### config.mk
export PLATFORM = asap7
export DESIGN_NAME = uart_tx_arbiter
export DESIGN_NICKNAME = d
export VERILOG_FILES = /design/src/rtl/uart_tx_arbiter.sv
export SDC_FILE = /design/constraint.sdc
export NUM_CORES = 1
export LEC_CHECK = 0
export BUFFER_PORTS_ARGS = -buffer_cell BUFx4_ASAP7_75t_R
export CAP_MARGIN = 20
export CORE_AREA = 1 1 8 8.2
export CORNER = TC
export DETAILED_ROUTE_END_ITERATION = 6
export DIE_AREA = 0 0 9 9.2
export PLACE_DENSITY = 0.82
export SETUP_SLACK_MARGIN = 15.0
export SLEW_MARGIN = 20
export SYNTH_ARGS = -nofsm -noshare
export SYNTH_HDL_FRONTEND = slang
export SYNTH_SLANG_ARGS = --single-unit
### constraint.sdc
# times in ps, capacitances in fF
create_clock -name clk -period 257 [get_ports clk]
set_clock_uncertainty 15 [all_clocks]
set_input_delay 51.4 -clock clk [delete_from_list [all_inputs] [get_ports clk]]
set_output_delay 51.4 -clock clk [all_outputs]
set_load 1 [all_outputs]
### src/rtl/uart_tx_arbiter.sv
// uart_tx_arbiter: round-robin scheduler sharing one Uart8 transmitter among
// NUM_REQ byte requesters. One byte is granted per IDLE visit. txStart is held
// only until the transmitter reports busy, so a stuck start cannot retrigger.
// Optional build macro UART_ARB_TIMEOUT_EN adds a start-attempt watchdog that
// aborts a frame whose txBusy never rises within START_TIMEOUT clocks.
module uart_tx_arbiter #(
  parameter int NUM_REQ       = 4,
  parameter int START_TIMEOUT = 4096
) (
  input  logic                 clk,
  input  logic                 rstN,
  input  logic                 arbEn,
  input  logic [NUM_REQ-1:0]   reqValid,
  input  logic [8*NUM_REQ-1:0] reqData,
  output logic [NUM_REQ-1:0]   reqReady,
  output logic [NUM_REQ-1:0]   reqDone,
  output logic [2:0]           grantIdx,
  output logic                 arbBusy,
  output logic                 errTimeout,
  output logic                 txEn,
  output logic                 txStart,
  output logic [7:0]           txIn,
  input  logic                 txBusy,
  input  logic                 txDone
);

  localparam logic [1:0] S_IDLE      = 2'd0;
  localparam logic [1:0] S_START     = 2'd1;
  localparam logic [1:0] S_WAIT_DONE = 2'd2;
  localparam logic [1:0] S_RELEASE   = 2'd3;

  logic [1:0]         state_q, state_d;
  logic [2:0]         last_q, last_d;
  logic [2:0]         grant_q, grant_d;
  logic [7:0]         tx_in_q, tx_in_d;
  logic               tx_en_q, tx_en_d;
  logic               tx_start_q, tx_start_d;
  logic [NUM_REQ-1:0] req_ready_q, req_ready_d;
  logic [NUM_REQ-1:0] req_done_q, req_done_d;

`ifdef UART_ARB_TIMEOUT_EN
  logic [15:0]        tmo_cnt_q, tmo_cnt_d;
  logic               err_timeout_q, err_timeout_d;
`endif

  // Requester lanes padded to 8 so a 3-bit index never leaves the array.
  logic [7:0] req_bytes [8];
  logic [7:0] valid_ext;

  for (genvar gi = 0; gi < 8; gi++) begin : g_lane
    if (gi < NUM_REQ) begin : g_used
      assign req_bytes[gi] = reqData[8*gi +: 8];
      assign valid_ext[gi] = reqValid[gi];
    end else begin : g_pad
      assign req_bytes[gi] = 8'h00;
      assign valid_ext[gi] = 1'b0;
    end
  end

  // Round-robin pick: first valid requester after last_q, wrapping modulo NUM_REQ.
  logic       win_found;
  logic [2:0] win_idx;
  logic [3:0] cand;

  always_comb begin
    win_found = 1'b0;
    win_idx   = 3'd0;
    cand      = 4'd0;
    // Scan farthest-first so the nearest candidate overwrites and wins.
    for (int k = NUM_REQ; k >= 1; k--) begin
      cand = {1'b0, last_q} + 4'(k);
      if (cand >= 4'(NUM_REQ)) begin
        cand = cand - 4'(NUM_REQ);
      end
      if (valid_ext[cand[2:0]]) begin
        win_found = 1'b1;
        win_idx   = cand[2:0];
      end
    end
  end

  // Next-state and output computation; every output is taken from a register.
  always_comb begin
    state_d     = state_q;
    last_d      = last_q;
    grant_d     = grant_q;
    tx_in_d     = tx_in_q;
    tx_en_d     = tx_en_q;
    tx_start_d  = tx_start_q;
    req_ready_d = '0;
    req_done_d  = '0;
`ifdef UART_ARB_TIMEOUT_EN
    tmo_cnt_d     = 16'd0;
    err_timeout_d = 1'b0;
`endif
    case (state_q)
      S_IDLE: begin
        tx_en_d = arbEn;
        if (arbEn && win_found) begin
          state_d     = S_START;
          tx_in_d     = req_bytes[win_idx];
          grant_d     = win_idx;
          last_d      = win_idx;
          req_ready_d = NUM_REQ'(1) << win_idx;
          tx_start_d  = 1'b1;
          tx_en_d     = 1'b1;
        end
      end
      S_START: begin
        if (txBusy) begin
          tx_start_d = 1'b0;
          state_d    = S_WAIT_DONE;
        end
`ifdef UART_ARB_TIMEOUT_EN
        else if (tmo_cnt_q == 16'(START_TIMEOUT)) begin
          // Abandon the byte; last_q keeps the aborted index.
          tx_start_d    = 1'b0;
          err_timeout_d = 1'b1;
          tx_en_d       = arbEn;
          state_d       = S_IDLE;
        end else begin
          tmo_cnt_d = tmo_cnt_q + 16'd1;
        end
`endif
      end
      S_WAIT_DONE: begin
        if (txDone) begin
          req_done_d = NUM_REQ'(1) << grant_q;
          state_d    = S_RELEASE;
        end
      end
      S_RELEASE: begin
        // Wait for the transmitter to settle so the next grant sees a clean idle.
        if (!txBusy && !txDone) begin
          tx_en_d = arbEn;
          state_d = S_IDLE;
        end
      end
      default: begin
        state_d = S_IDLE;
      end
    endcase
  end

  // State and output registers; reset forces the transmitter idle via txEn.
  always_ff @(posedge clk) begin
    if (!rstN) begin
      state_q     <= S_IDLE;
      last_q      <= 3'(NUM_REQ - 1);
      grant_q     <= 3'd0;
      tx_in_q     <= 8'h00;
      tx_en_q     <= 1'b0;
      tx_start_q  <= 1'b0;
      req_ready_q <= '0;
      req_done_q  <= '0;
`ifdef UART_ARB_TIMEOUT_EN
      tmo_cnt_q     <= 16'd0;
      err_timeout_q <= 1'b0;
`endif
    end else begin
      state_q     <= state_d;
      last_q      <= last_d;
      grant_q     <= grant_d;
      tx_in_q     <= tx_in_d;
      tx_en_q     <= tx_en_d;
      tx_start_q  <= tx_start_d;
      req_ready_q <= req_ready_d;
      req_done_q  <= req_done_d;
`ifdef UART_ARB_TIMEOUT_EN
      tmo_cnt_q     <= tmo_cnt_d;
      err_timeout_q <= err_timeout_d;
`endif
    end
  end

`ifdef UART_ARB_TIMEOUT_EN
  assign errTimeout = err_timeout_q;
`else
  assign errTimeout = 1'b0;
`endif

  assign reqReady = req_ready_q;
  assign reqDone  = req_done_q;
  assign grantIdx = grant_q;
  assign arbBusy  = (state_q != S_IDLE);
  assign txEn     = tx_en_q;
  assign txStart  = tx_start_q;
  assign txIn     = tx_in_q;

endmodule

==> After elaboration in Yosys (flattened, before gate mapping) <==
Cells that the tools add are included.
{ "word_totals": {"regBits": 26, "wordCells": 83} }
{ "classes": {"add_sub_neg": 8, "n_lt_le_gt_ge": 9, "eq_ne": 7, "n_shift": 2, "muxes": 34, "n_bitwise": 1, "n_reduce_logical": 14} }
{ "ops": {"columns": ["cell", "count"], "rows": [
  ["8-bit binary-select mux with 3-bit select", 1],
  ["3-bit two-way mux", 8],
  ["4-bit by 3-bit >= comparator with 1-bit output, second input constant", 4],
  ["3-bit by 4-bit < comparator with 1-bit output, second input constant", 4],
  ["8-bit two-way mux", 2],
  ["1-bit binary-select mux with 3-bit select", 4],
  ["1-bit two-way mux", 12],
  ["3-bit subtractor, second input constant", 4],
  ["3-bit AND reduction", 3],
  ["3-bit by 2-bit adder with 4-bit output, second input constant", 2],
  ["2-bit two-way mux", 4],
  ["2-bit inequality test, second input constant", 4],
  ["2-bit case mux with 4 select lines", 1],
  ["1-bit by 3-bit left shift with 4-bit output, first input constant", 2],
  ["2-bit nonzero test", 3],
  ["3-bit by 1-bit adder with 4-bit output, second input constant", 1],
  ["3-bit by 3-bit adder with 4-bit output, second input constant", 1],
  ["2-bit equality test, second input constant", 2],
  ["4-bit >= comparator, second input constant", 1],
  ["3-bit inverter with 4-bit output", 1],
  ["1-bit case mux with 2 select lines", 2],
  ["2-bit AND reduction", 2],
  ["4-bit AND reduction", 1],
  ["2-bit by 1-bit equality test with 1-bit output, second input constant", 1],
  ["3 further kinds", 5]
]} }

==> Depth between registers and ports, before layout <==
Gate-level depths: netlist of the first run.
{ "depth": {"depth_word": 13, "mapped_depth": 7} }

==> Worst setup path before layout of the first run <==
Ideal clock, no wire load.
{ "synth_path": {"path_kind": "flip-flop to flip-flop", "start": "register last_q[0]", "end": "register tx_in_q[6] (netlist: txIn[6])", "setup_ps": 20.6, "t_arrival_ps": 238.3, "t_required_ps": 221.4, "slack_ps": -16.9, "stages_incl_launch_ff": 7, "path_buffers": 1, "path_cell_list": "DFFHQNx1 AND2x2 NAND2x1 AND3x1 BUFx2 AO221x1 AO32x1"} }
{ "synth_between": {"elab_chain_len": 13} }
{ "synth_lines": {"columns": ["element", "line", "source"], "rows": [
  ["start, declared", "33", "logic [2:0] last_q, last_d;"],
  ["start signal, assigned", "149", "last_q <= 3'(NUM_REQ - 1);"],
  ["start signal, assigned", "162", "last_q <= last_d;"],
  ["3-bit by 3-bit adder with 4-bit output", "71", "cand = {1'b0, last_q} + 4'(k);"],
  ["4-bit by 3-bit >= comparator with 1-bit output / 3-bit subtractor (equally long branches)", "72, 73", null],
  ["3-bit two-way mux", "72", "if (cand >= 4'(NUM_REQ)) begin"],
  ["1-bit binary-select mux with 3-bit select", "75", "if (valid_ext[cand[2:0]]) begin"],
  ["1-bit two-way mux (implied by the code)", "75", null],
  ["3-bit two-way mux (4 in series)", "75", null],
  ["3-bit inverter with 4-bit output (implied by the code)", "101", "tx_in_d = req_bytes[win_idx];"],
  ["8-bit binary-select mux with 3-bit select", "101", null],
  ["8-bit two-way mux (implied by the code) (2 in series)", "101", null],
  ["end signal, assigned", "164", "tx_in_q <= tx_in_d;"],
  ["end, declared", "35", "logic [7:0] tx_in_q, tx_in_d;"]
]} }
Parallel ways exist; a longest one is shown, timed or not. The select of a mux whose other input is x is not followed.
A chain may end at the register's enable or synchronous reset.

==> Final worst setup path of the first run <==
{ "layout_path": {"start": "register last_q[0]", "end": "register tx_in_q[3] (netlist: txIn[3])"} }
Same word-level chain as after synthesis.

==> metrics, run 1 <==
worst slack, placed=-32.3 ps; final hold vios=0; clock network power share=between 10% and 20%; Crit path required time=280 ps; Clock Path Buffers=2; simple-gate area share of the yosys netlist=33.2%; first drt pass iteration count=2; IR drop worst, VDD=2.96 mV; Hold Slack=9.83 ps; post-route setup TNS=-88.1 ps; CP max FO=6; Slew headroom=80.1%; Reg2Reg Setup Slack=-12 ps; CTS H-tree lvls=1; # port buffers=61; Area growth, synth to finish=52.2%; Crit. Startpoint=last_q[0]; routed vias=approximately 2,000; drt initial violations=39; CP max stage cell=DFFHQNx1; RSZ-0062 raised after global routing=true; # fillers=254; pwr dens=10,200 nW/µm²; core area=48.9 µm²; CP Capture Type=flop; xor/xnor share of the synthesized area=0.767%; clock sink count=24; Comb pwr share=45.6%; Max-cap violations=0; Yosys warnings=1; I/O pin total=64; gr usage total=8.07%; FF+latch area=~7 µm²; drt wl/cell=1.78 µm; main combinational cell family by area after synthesis=simple AND/OR/NAND/NOR gates; RePlAce Congestion=0.487; ANT nets after route=0; dpl cells=between 200 and 300; Multi-input gate area=12.7 µm²; Diodes inserted=0; clock-pin slew on the worst setup and hold paths=43 ps; Synth cell types=24; vias in the first global route=1,956; Final period util=105%; status=finished, violations left; cell count of the worst reg-to-reg path=7; Placement Rows=26; post-synthesis compound-gate area fraction=20.8%; CP top delay family=flip-flops; failing checks=setup timing; Final WS setup=-12.4 ps; Die X=9 µm; fin nets=303; TritonCTS Buffers=3; Post-DP HPWL=380 µm; Initial Utilization=42.8%; Die Y=9.20 µm; CTS tree=built; post-synthesis adder-cell area fraction=0%; CTS root buf=BUFx2; M3 usage=15.8%; Worst Path Class, Setup=reg2reg; first-pass GRT wire length=roughly 860 µm; Worst Hold End=last_q[0]; GRT overflow=0; syn_area_per_cell=0.117 µm²; Remaining DRCs=0; M4 usage=3.32%; Worst setup SP type=flop; worst flop-to-flop path endpoint=txIn[3]; DIE AREA=82.8 µm²; Hold WC Path Type=in2reg; endpoints failing setup=9; overall power=326 µW; Most Crowded Layer GR=M2; Slew @ Worst Pin=63.6 ps; min-delay src=rstN; critical path arrival=292 ps; WHS Path Cells=2; CP Cell Sequence=AOI21x1, BUFx3, NAND2x2, AND3x4, BUFx6f, AO221x1, AO32x1; Clk Latency, worst-skew pair=50 ps; RR Startpoint=last_q[0]; Switch Pwr=between 90 and 100 µW; number of synthesized register bits=24; Switching Share=a little under a third; Flop pwr share=between 30% and 40%; crit path time final=269 ps; final std cells w/o fill=313; routed wire length=557 µm; sequential share of the synthesized area=33.4%; worst path buffer plus inverter count=2; M2 track demand over resource=between 10% and 20%; largest net degree at the start of global routing=22; Cell Int Power=226 µW; Synth Instances=179; fin. max-slew vios=0; vias per cell=6.34; largest stage delay on the critical path=76 ps; Achievable Freq=3710 MHz; layout cell share with drive strength beyond 1=57.1%; Post-Syn Area=20.9 µm²; Lkg Pwr=31.2 nW
state kept, by name, summed over array words and instances (netlist names):
name and flops:
txIn 8, reqDone 4, reqReady 4, grantIdx 2, last_q 2, state_q 2
txEn 1, txStart 1
Yosys cell counts, drive strengths merged:
| master | instances | area share, % |
|---|---|---|
| XOR2 | 1 | 0.77 |
| AO21 | 6 | 2.5 |
| NOR2 | 2 | 0.84 |
| AND3 | 8 | 3.3 |
| OR2 | 2 | 0.84 |
| AND5 | 4 | 2.2 |
| OAI21 | 3 | 1.7 |
| BUF | 14 | 6.0 |
| TIELO | 1 | 0.21 |
| OR4 | 10 | 4.9 |
| AND4 | 8 | 3.9 |
| OR3 | 1 | 0.42 |
| AND2 | 35 | 15 |
| AOI21 | 2 | 1.1 |
| AO32 | 8 | 4.5 |
| AO221 | 8 | 5.6 |
| OA21 | 8 | 3.9 |
| DFFHQN | 24 | 33 |
| NAND2 | 5 | 2.1 |
| INV | 27 | 5.6 |
| AOI22 | 1 | 0.70 |
| AO222 | 1 | 0.84 |
power groups by stage:
| stage | registers [mW] | clock network, mW | logic [mW] |
|---|---|---|---|
| final | 0.128 | 0.0487 | 0.149 |
| after global routing | 0.129 | 0.0511 | 0.154 |
| after CTS | 0.129 | 0.0489 | 0.139 |
| after detailed placement | 0.134 | 0 | 0.127 |
| after global placement | 0.133 | 0 | 0.125 |
| after floorplan | 0.133 | 0 | 0.0836 |
placed cells by master (no fill, tap or decap):
| cell type | n |
|---|---|
| OR4x1 | 10 |
| NAND2x1 | 1 |
| AO32x1 | 8 |
| OAI21x1 | 3 |
| NOR2x1 | 2 |
| XOR2x2 | 1 |
| AND3x4 | 1 |
| NAND2x2 | 5 |
| OR2x2 | 2 |
| INVx1 | 26 |
| AO21x2 | 1 |
| TIELOx1 | 2 |
| AND3x1 | 7 |
| AND4x1 | 8 |
| AO221x1 | 8 |
| DFFHQNx1 | 24 |
| INVx3 | 2 |
| AO222x2 | 3 |
| BUFx2 | 3 |
| AOI21x1 | 2 |
| AND2x2 | 30 |
| BUFx4f | 3 |
| OA21x2 | 9 |
| OR3x1 | 1 |
| BUFx4 | 60 |
| AOI22x1 | 1 |
| BUFx6f | 8 |
| AO21x1 | 5 |
| AND5x1 | 4 |
| BUFx3 | 16 |
| AND2x4 | 5 |
per-stage QoR:
| step | utilization [%] | instance area (µm²) |
|---|---|---|
| after global placement | 60.2 | 29.4 |
| after detailed placement | 60.2 | 29.4 |
| after floorplan | - | 21.4 |
| final | 65.1 | 31.8 |
| after CTS | 63.4 | 31.0 |
| after global routing | 65.1 | 31.8 |
how the worst max path moves through the flow:
stage          cells after the start  endpoint  slack (ps)
2_1_floorplan                      7   txIn[0]         -11
3_3_place_gp                       6   txIn[1]         -30
3_5_place_dp                       6   txIn[7]         -32
4_1_cts                            7   txIn[3]          -9
5_1_grt                            7   txIn[3]         -19
6_report                           7   txIn[3]         -12
layer usage:
layer / up-vias / routed length, µm
M2: 982 / 181
M3: 168 / 263
M5: 0 / 32
M4: 34 / 79
M1: 799 / -
M7: - / 0
M6: 0 / 0
cell families (layout without fill, tap and decap cells):
logic type             count (synthesis)  count (layout)
AND/OR/NAND/NOR                       75              76
flip-flops                            24              24
XOR/XNOR                               1               1
other                                  1               2
buffers and inverters                 41             118
AO/OA/AOI/OAI                         37              40
final cells by class:
cell class | instances | share of cell area [%]
clock buffer | 3 | 0.687
clock inverter | 1 | 0.229
inverter | 27 | 3.80
multi-input combinational | 117 | 39.9
sequential | 24 | 22.0
tap | 52 | 4.76
tie | 2 | 0.275
timing repair buffer | 87 | 28.4
what timing repair did:
action,in CTS,in global routing
pin swaps,20,12
setup buffers,4,3
hold buffers,0,0
cloned,3,2
resized for setup,12,9
endpoints found under the hold margin,0,0
setup endpoints to repair,13,16
No activity file was read; power rests on OpenSTA's default activity.
==> run 2: changes to the inputs <==
Settings changed: CORE_AREA 1 1 8 8.2 to 1 1 9.3 7.1, DIE_AREA 0 0 9 9.2 to 0 0 10.3 8.1, GPL_TIMING_DRIVEN set to 1.
==> run 2 against run 1 <==
Effect of this change: the flow still finishes with violations (setup timing); utilization is 0.71 points lower; sequential power is essentially flat; first-iteration DRC count is 28% higher; critical path type unchanged; total power about the same; global-route usage is 0.31 points lower.
==> metrics, run 2 (synthesized netlist as in run 1, its figures left out) <==
status=finished, violations left (unchanged); failing checks=setup timing (unchanged); fin. max-slew vios=0 (unchanged); CP max FO=5 (was 6); overall power=326 µW (about the same); IR drop worst, VDD=3.87 mV (was 2.96 mV); # port buffers=61 (unchanged); vias in the first global route=1,827 (was 1,956); cell count of the worst reg-to-reg path=7 (unchanged); largest stage delay on the critical path=74 ps (was 76 ps); CP Capture Type=flop (unchanged); Worst Path Class, Setup=reg2reg (unchanged); worst flop-to-flop path endpoint=txIn[7] (was txIn[3]); Slew @ Worst Pin=63.7 ps (was 63.6 ps); Final WS setup=-9.01 ps (was -12.4 ps); I/O pin total=64 (unchanged); routed vias=2,021 (was 1,983); Initial Utilization=42.6% (was 42.8%); max reg flops=8 (unchanged); most frequent cells in the layout=60 x BUFx4, 30 x AND2x2, 26 x INVx1, 24 x DFFHQNx1, 17 x BUFx3 (was 60 x BUFx4, 30 x AND2x2, 26 x INVx1, 24 x DFFHQNx1, 16 x BUFx3); Reg2Reg Setup Slack=-9 ps (was -12 ps); gr usage total=7.76% (was 8.07%); Die Y=8.10 µm (was 9.20 µm); pwr dens=10,300 nW/µm² (was 10,200 nW/µm²); TritonCTS Buffers=3 (unchanged); dpl cells=291 (was 297); drt initial violations=50 (was 39); Lkg Pwr=31.6 nW (was 31.2 nW); vias per cell=6.63 (was 6.34); Crit path required time=294 ps (was 280 ps); ANT nets after route=0 (unchanged); # fillers=247 (was 254); CTS H-tree lvls=1 (unchanged); final std cells w/o fill=305 (was 313); Hold-fix buffers, CTS=0 (unchanged); final hold vios=0 (unchanged); Placement Rows=22 (was 26); drt wl/cell=1.78 µm (about the same); CTS tree=built (unchanged); layout cell share with drive strength beyond 1=57.1% (unchanged); Final period util=104% (was 105%); first drt pass iteration count=3 (was 2); clock-pin slew on the worst setup and hold paths=40 ps (was 43 ps); crit path time final=266 ps (was 269 ps); Core Util, Final=64.4% (was 65.1%); Clock Path Buffers=2 (unchanged); RSZ-0062 raised after global routing=true (unchanged); fin nets=303 (unchanged); endpoints failing setup=8 (was 9); core area=49.1 µm² (was 48.9 µm²); first-pass GRT wire length=850 µm (was 862 µm); CP Cell Sequence=AOI21x1, BUFx3, NAND2x2, AND3x4, BUFx6f, AO221x1, AO32x1 (unchanged); worst slack, placed=-33.5 ps (was -32.3 ps); Worst setup SP type=flop (unchanged); Max-cap violations=0 (unchanged); Finished Cell Area=31.6 µm² (was 31.8 µm²); Worst Hold End=last_q[0] (unchanged); Remaining DRCs=0 (unchanged); RePlAce Congestion=0.509 (was 0.487); Hold WC Path Type=in2reg (unchanged); Achievable Freq=3760 MHz (was 3710 MHz); routed wire length=542 µm (was 557 µm); post-route setup TNS=-64.3 ps (was -88.1 ps); CTS root buf=BUFx2 (unchanged); GRT overflow=0 (unchanged); Die X=10.3 µm (was 9 µm); critical path arrival=303 ps (was 292 ps); Hold Slack=10.8 ps (was 9.83 ps); Area growth, synth to finish=51.1% (was 52.2%); Clk Latency, worst-skew pair=49 ps (was 50 ps); Diodes inserted=0 (unchanged); Post-DP HPWL=390 µm (was 380 µm); largest net degree at the start of global routing=22 (unchanged); DP Area=29.4 µm² (about the same); commonest non-fill, non-tap cell in the layout=BUFx4 (unchanged); clock sink count=24 (unchanged); WHS Path Cells=2 (unchanged); min-delay src=rstN (unchanged); DIE AREA=83.4 µm² (was 82.8 µm²); RR Startpoint=last_q[1] (was last_q[0]); Slew headroom=80.1% (about the same); CP max stage cell=DFFHQNx1 (unchanged)
==> run 2: worst max path at each step <==
| stage | startpoint | end | slack [ps] | cells past startpoint |
|---|---|---|---|---|
| 3_3_place_gp | reqValid[1] | txIn[7] | -30 | 6 |
| 2_1_floorplan | last_q[1] | txIn[0] | -11 | 7 |
| 4_1_cts | last_q[1] | txIn[3] | -7 | 7 |
| 3_5_place_dp | reqValid[1] | txIn[3] | -33 | 6 |
| 5_1_grt | last_q[1] | txIn[0] | -15 | 7 |
| 6_report | last_q[1] | txIn[7] | -9 | 7 |
==> run 2: power by group <==
part	switching [mW]	total, mW	internal, mW
clock	0.0338	0.0530	0.0192
combinational	0.0581	0.144	0.0863
sequential	0.00483	0.129	0.124
total	0.0967	0.326	0.229
==> run 2: layout make-up <==
type / instances / area [µm²] / area share (%)
Tie cell: 2 / 0.0875 / 0.277
Multi-Input combinational cell: 116 / 12.6 / 39.7
Sequential cell: 24 / 7.00 / 22.1
Tap cell: 44 / 1.28 / 4.06
Inverter: 27 / 1.20 / 3.78
Clock buffer: 4 / 0.335 / 1.06
Timing Repair Buffer: 88 / 9.16 / 29.0
==> run 2: worst max-delay path, delay by kind of cell, from the launching register on <==
family | cells | cell delay, ps
compound gates | 3 | 93
buf+inv | 2 | 46
flops | 1 | 74
simple gates | 2 | 40
==> run 2: what timing repair did <==
| action | in CTS | in global routing |
|---|---|---|
| pin swaps | 14 | 16 |
| setup endpoints to repair | 15 | 16 |
| cloned | 3 | 1 |
| gates resized for setup | 13 | 10 |
| endpoints found under the hold margin | 0 | 0 |
| setup buffers | 2 | 5 |
==> run 2: per-layer routing <==
| metal | GRT usage [%] | share of wire, % | vias to the layer above | wire length [µm] |
|---|---|---|---|---|
| M3 | 13.5 | 41 | 194 | 224 |
| M7 | 0 | 0 | - | 0 |
| M4 | 2.66 | 16 | 33 | 85 |
| M1 | - | - | 798 | - |
| M6 | 0 | 0 | 0 | 0 |
| M2 | 19.0 | 37 | 996 | 203 |
| M5 | 3.00 | 5.2 | 0 | 28 |
==> run 3: changes to the inputs <==
Settings changed: PLACE_DENSITY 0.82 to unset, PLACE_DENSITY_LB_ADDON set to 0.12.
Clock period 257 ps to 218 ps, I/O delays scaled along.
==> run 3 against run 2 <==
Effect of this change: the flow still finishes with violations (setup timing); non-clock buffer count increased by 4; worst setup slack got worse by 38 ps; combinational power increased by 31%; register-to-register slack got worse by 38 ps; via count increased by 1.5%; critical path depth unchanged; global-route usage increased by 0.96 points; design area increased by 4.0%; clock-buffer cell count decreased by 1; first-iteration DRC count decreased by 48%; largest cell class unchanged.
==> metrics, run 3 (synthesized netlist as in run 1, its figures left out) <==
clock sink count=24 (unchanged); # fillers=270 (was 247); Hold Slack=3.62 ps (was 10.8 ps); routed wire length=593 µm (was 542 µm); M2 WL=225 µm (was 203 µm); fin nets=308 (was 303); Final WS setup=-47.0 ps (was -9.01 ps); drt initial violations=26 (was 50); Clock Path Buffers=2 (unchanged); IR drop worst, VDD=4.81 mV (was 3.87 mV); crit path time final=265 ps (was 266 ps); Max-cap violations=0 (unchanged); clock-pin slew on the worst setup and hold paths=43 ps (was 40 ps); RSZ-0062 raised after global routing=true (unchanged); TritonCTS Buffers=3 (unchanged); Final period util=122% (was 104%); core area=49.1 µm² (unchanged); CTS H-tree lvls=1 (unchanged); M4 usage=4.56% (was 2.66%); first-pass GRT wire length=939 µm (was 850 µm); gr usage total=8.73% (was 7.76%); Lkg Pwr=34.2 nW (was 31.6 nW); FF+latch area=7.00 µm² (unchanged); most frequent cells in the layout=40 x BUFx4, 31 x AND2x2, 24 x DFFHQNx1, 23 x INVx1 (was 60 x BUFx4, 30 x AND2x2, 26 x INVx1, 24 x DFFHQNx1, 17 x BUFx3); drt wl/cell=1.91 µm (was 1.78 µm); Initial Utilization=42.6% (unchanged); Slew headroom=78.4% (was 80.1%); Worst setup SP type=flop (unchanged); Worst Path Class, Setup=reg2reg (unchanged); Post-DP HPWL=417 µm (was 390 µm); Placement Rows=22 (unchanged); endpoints failing setup=16 (was 8); CP Capture Type=flop (unchanged); DIE AREA=83.4 µm² (unchanged); vias in the first global route=1,992 (was 1,827); Clk Latency, worst-skew pair=51 ps (was 49 ps); # port buffers=61 (unchanged); final std cells w/o fill=310 (was 305); max reg flops=8 (unchanged); CTS root buf=BUFx2 (unchanged); failing checks=setup timing (unchanged); M2 track demand over resource=19.2% (was 19.0%); Core Util, Final=67.0% (was 64.4%); fin. max-slew vios=0 (unchanged); dpl cells=289 (was 291); ANT nets after route=0 (unchanged); Multi-input gate area=12.6 µm² (about the same); first drt pass iteration count=4 (was 3); Die Y=8.10 µm (unchanged); status=finished, violations left (unchanged); Most Crowded Layer GR=M2 (unchanged); Die X=10.3 µm (unchanged); Area growth, synth to finish=57.1% (was 51.1%); CP max FO=8 (was 5); final hold vios=0 (unchanged); routed vias=2,051 (was 2,021); CTS tree=built (unchanged); Hold WC Path Type=in2reg (unchanged); pwr dens=12,100 nW/µm² (was 10,300 nW/µm²); M3 usage=16.0% (was 13.5%); routed wl M3=253 µm (was 224 µm); critical path arrival=290 ps (was 303 ps); Crit path required time=243 ps (was 294 ps); I/O pin total=64 (unchanged); commonest non-fill, non-tap cell in the layout=BUFx4 (unchanged); post-route setup TNS=-556 ps (was -64.3 ps); Diodes inserted=0 (unchanged); layout cell share with drive strength beyond 1=59.0% (was 57.1%); Achievable Freq=3770 MHz (was 3760 MHz); GRT overflow=0 (unchanged); Remaining DRCs=0 (unchanged); routed wl M4=80 µm (was 85 µm); RePlAce Congestion=0.505 (was 0.509); largest net degree at the start of global routing=22 (unchanged); vias per cell=6.62 (was 6.63); Slew @ Worst Pin=69.2 ps (was 63.7 ps)
==> run 3: repair_timing <==
| item | CTS | global route |
|---|---|---|
| endpoints found under the setup margin | 31 | 39 |
| cloned | 5 | 0 |
| resized for setup | 40 | 14 |
| hold buffers | 0 | 0 |
| pin swaps | 37 | 13 |
| setup buffers | 9 | 3 |
==> run 3: worst max-delay path, cell delays in order (launching register included) <==
cell,delay (ps)
DFFHQNx1,74
AOI21x1,24
BUFx3,27
NAND2x2,13
BUFx6f,21
AND4x1,35
OR4x1,20
AO32x1,24
==> run 3: layout make-up <==
type	count	share of cell area, %
multi-input combinational	117	38.5
timing repair buffer	92	31.3
sequential	24	21.3
tap	44	3.90
inverter	27	3.86
clock buffer	3	0.665
tie	2	0.266
clock inverter	1	0.222
==> run 3: per-layer routing <==
layer	share of wire, %	vias to the layer above
M1	-	809
M2	38	1034
M3	43	172
M4	13	36
M5	5.7	0
M6	0	0
M7	0	-
==> run 3: through the flow <==
| stage | total power, mW | instance area (µm²) | setup WS (ps) |
|---|---|---|---|
| after floorplan | 0.257 | 21.4 | -50.0 |
| after global placement | 0.308 | 29.4 | -64.7 |
| after detailed placement | 0.310 | 29.4 | -67.9 |
| after CTS | 0.392 | 32.3 | -44.7 |
| after global routing | 0.408 | 32.9 | -56.5 |
| final | 0.398 | 32.9 | -47.0 |
==> run 3: report_power, final <==
group / total [mW] / internal [mW] / leakage (nW) / switching, mW
clock: 0.0591 / 0.0163 / 0.281 / 0.0428
sequential: 0.151 / 0.146 / 5.34 / 0.00500
combinational: 0.188 / 0.112 / 28.6 / 0.0757
==> run 3: final timing paths <==
check	start	endpoint	slack [ps]	cells past startpoint
worst min register to register	grantIdx[1]	reqDone[2]	59	2
worst max-delay path	last_q[0]	txIn[3]	-47	7
worst min-delay path	rstN	last_q[0]	4	2
worst max register to register	last_q[0]	txIn[3]	-47	7
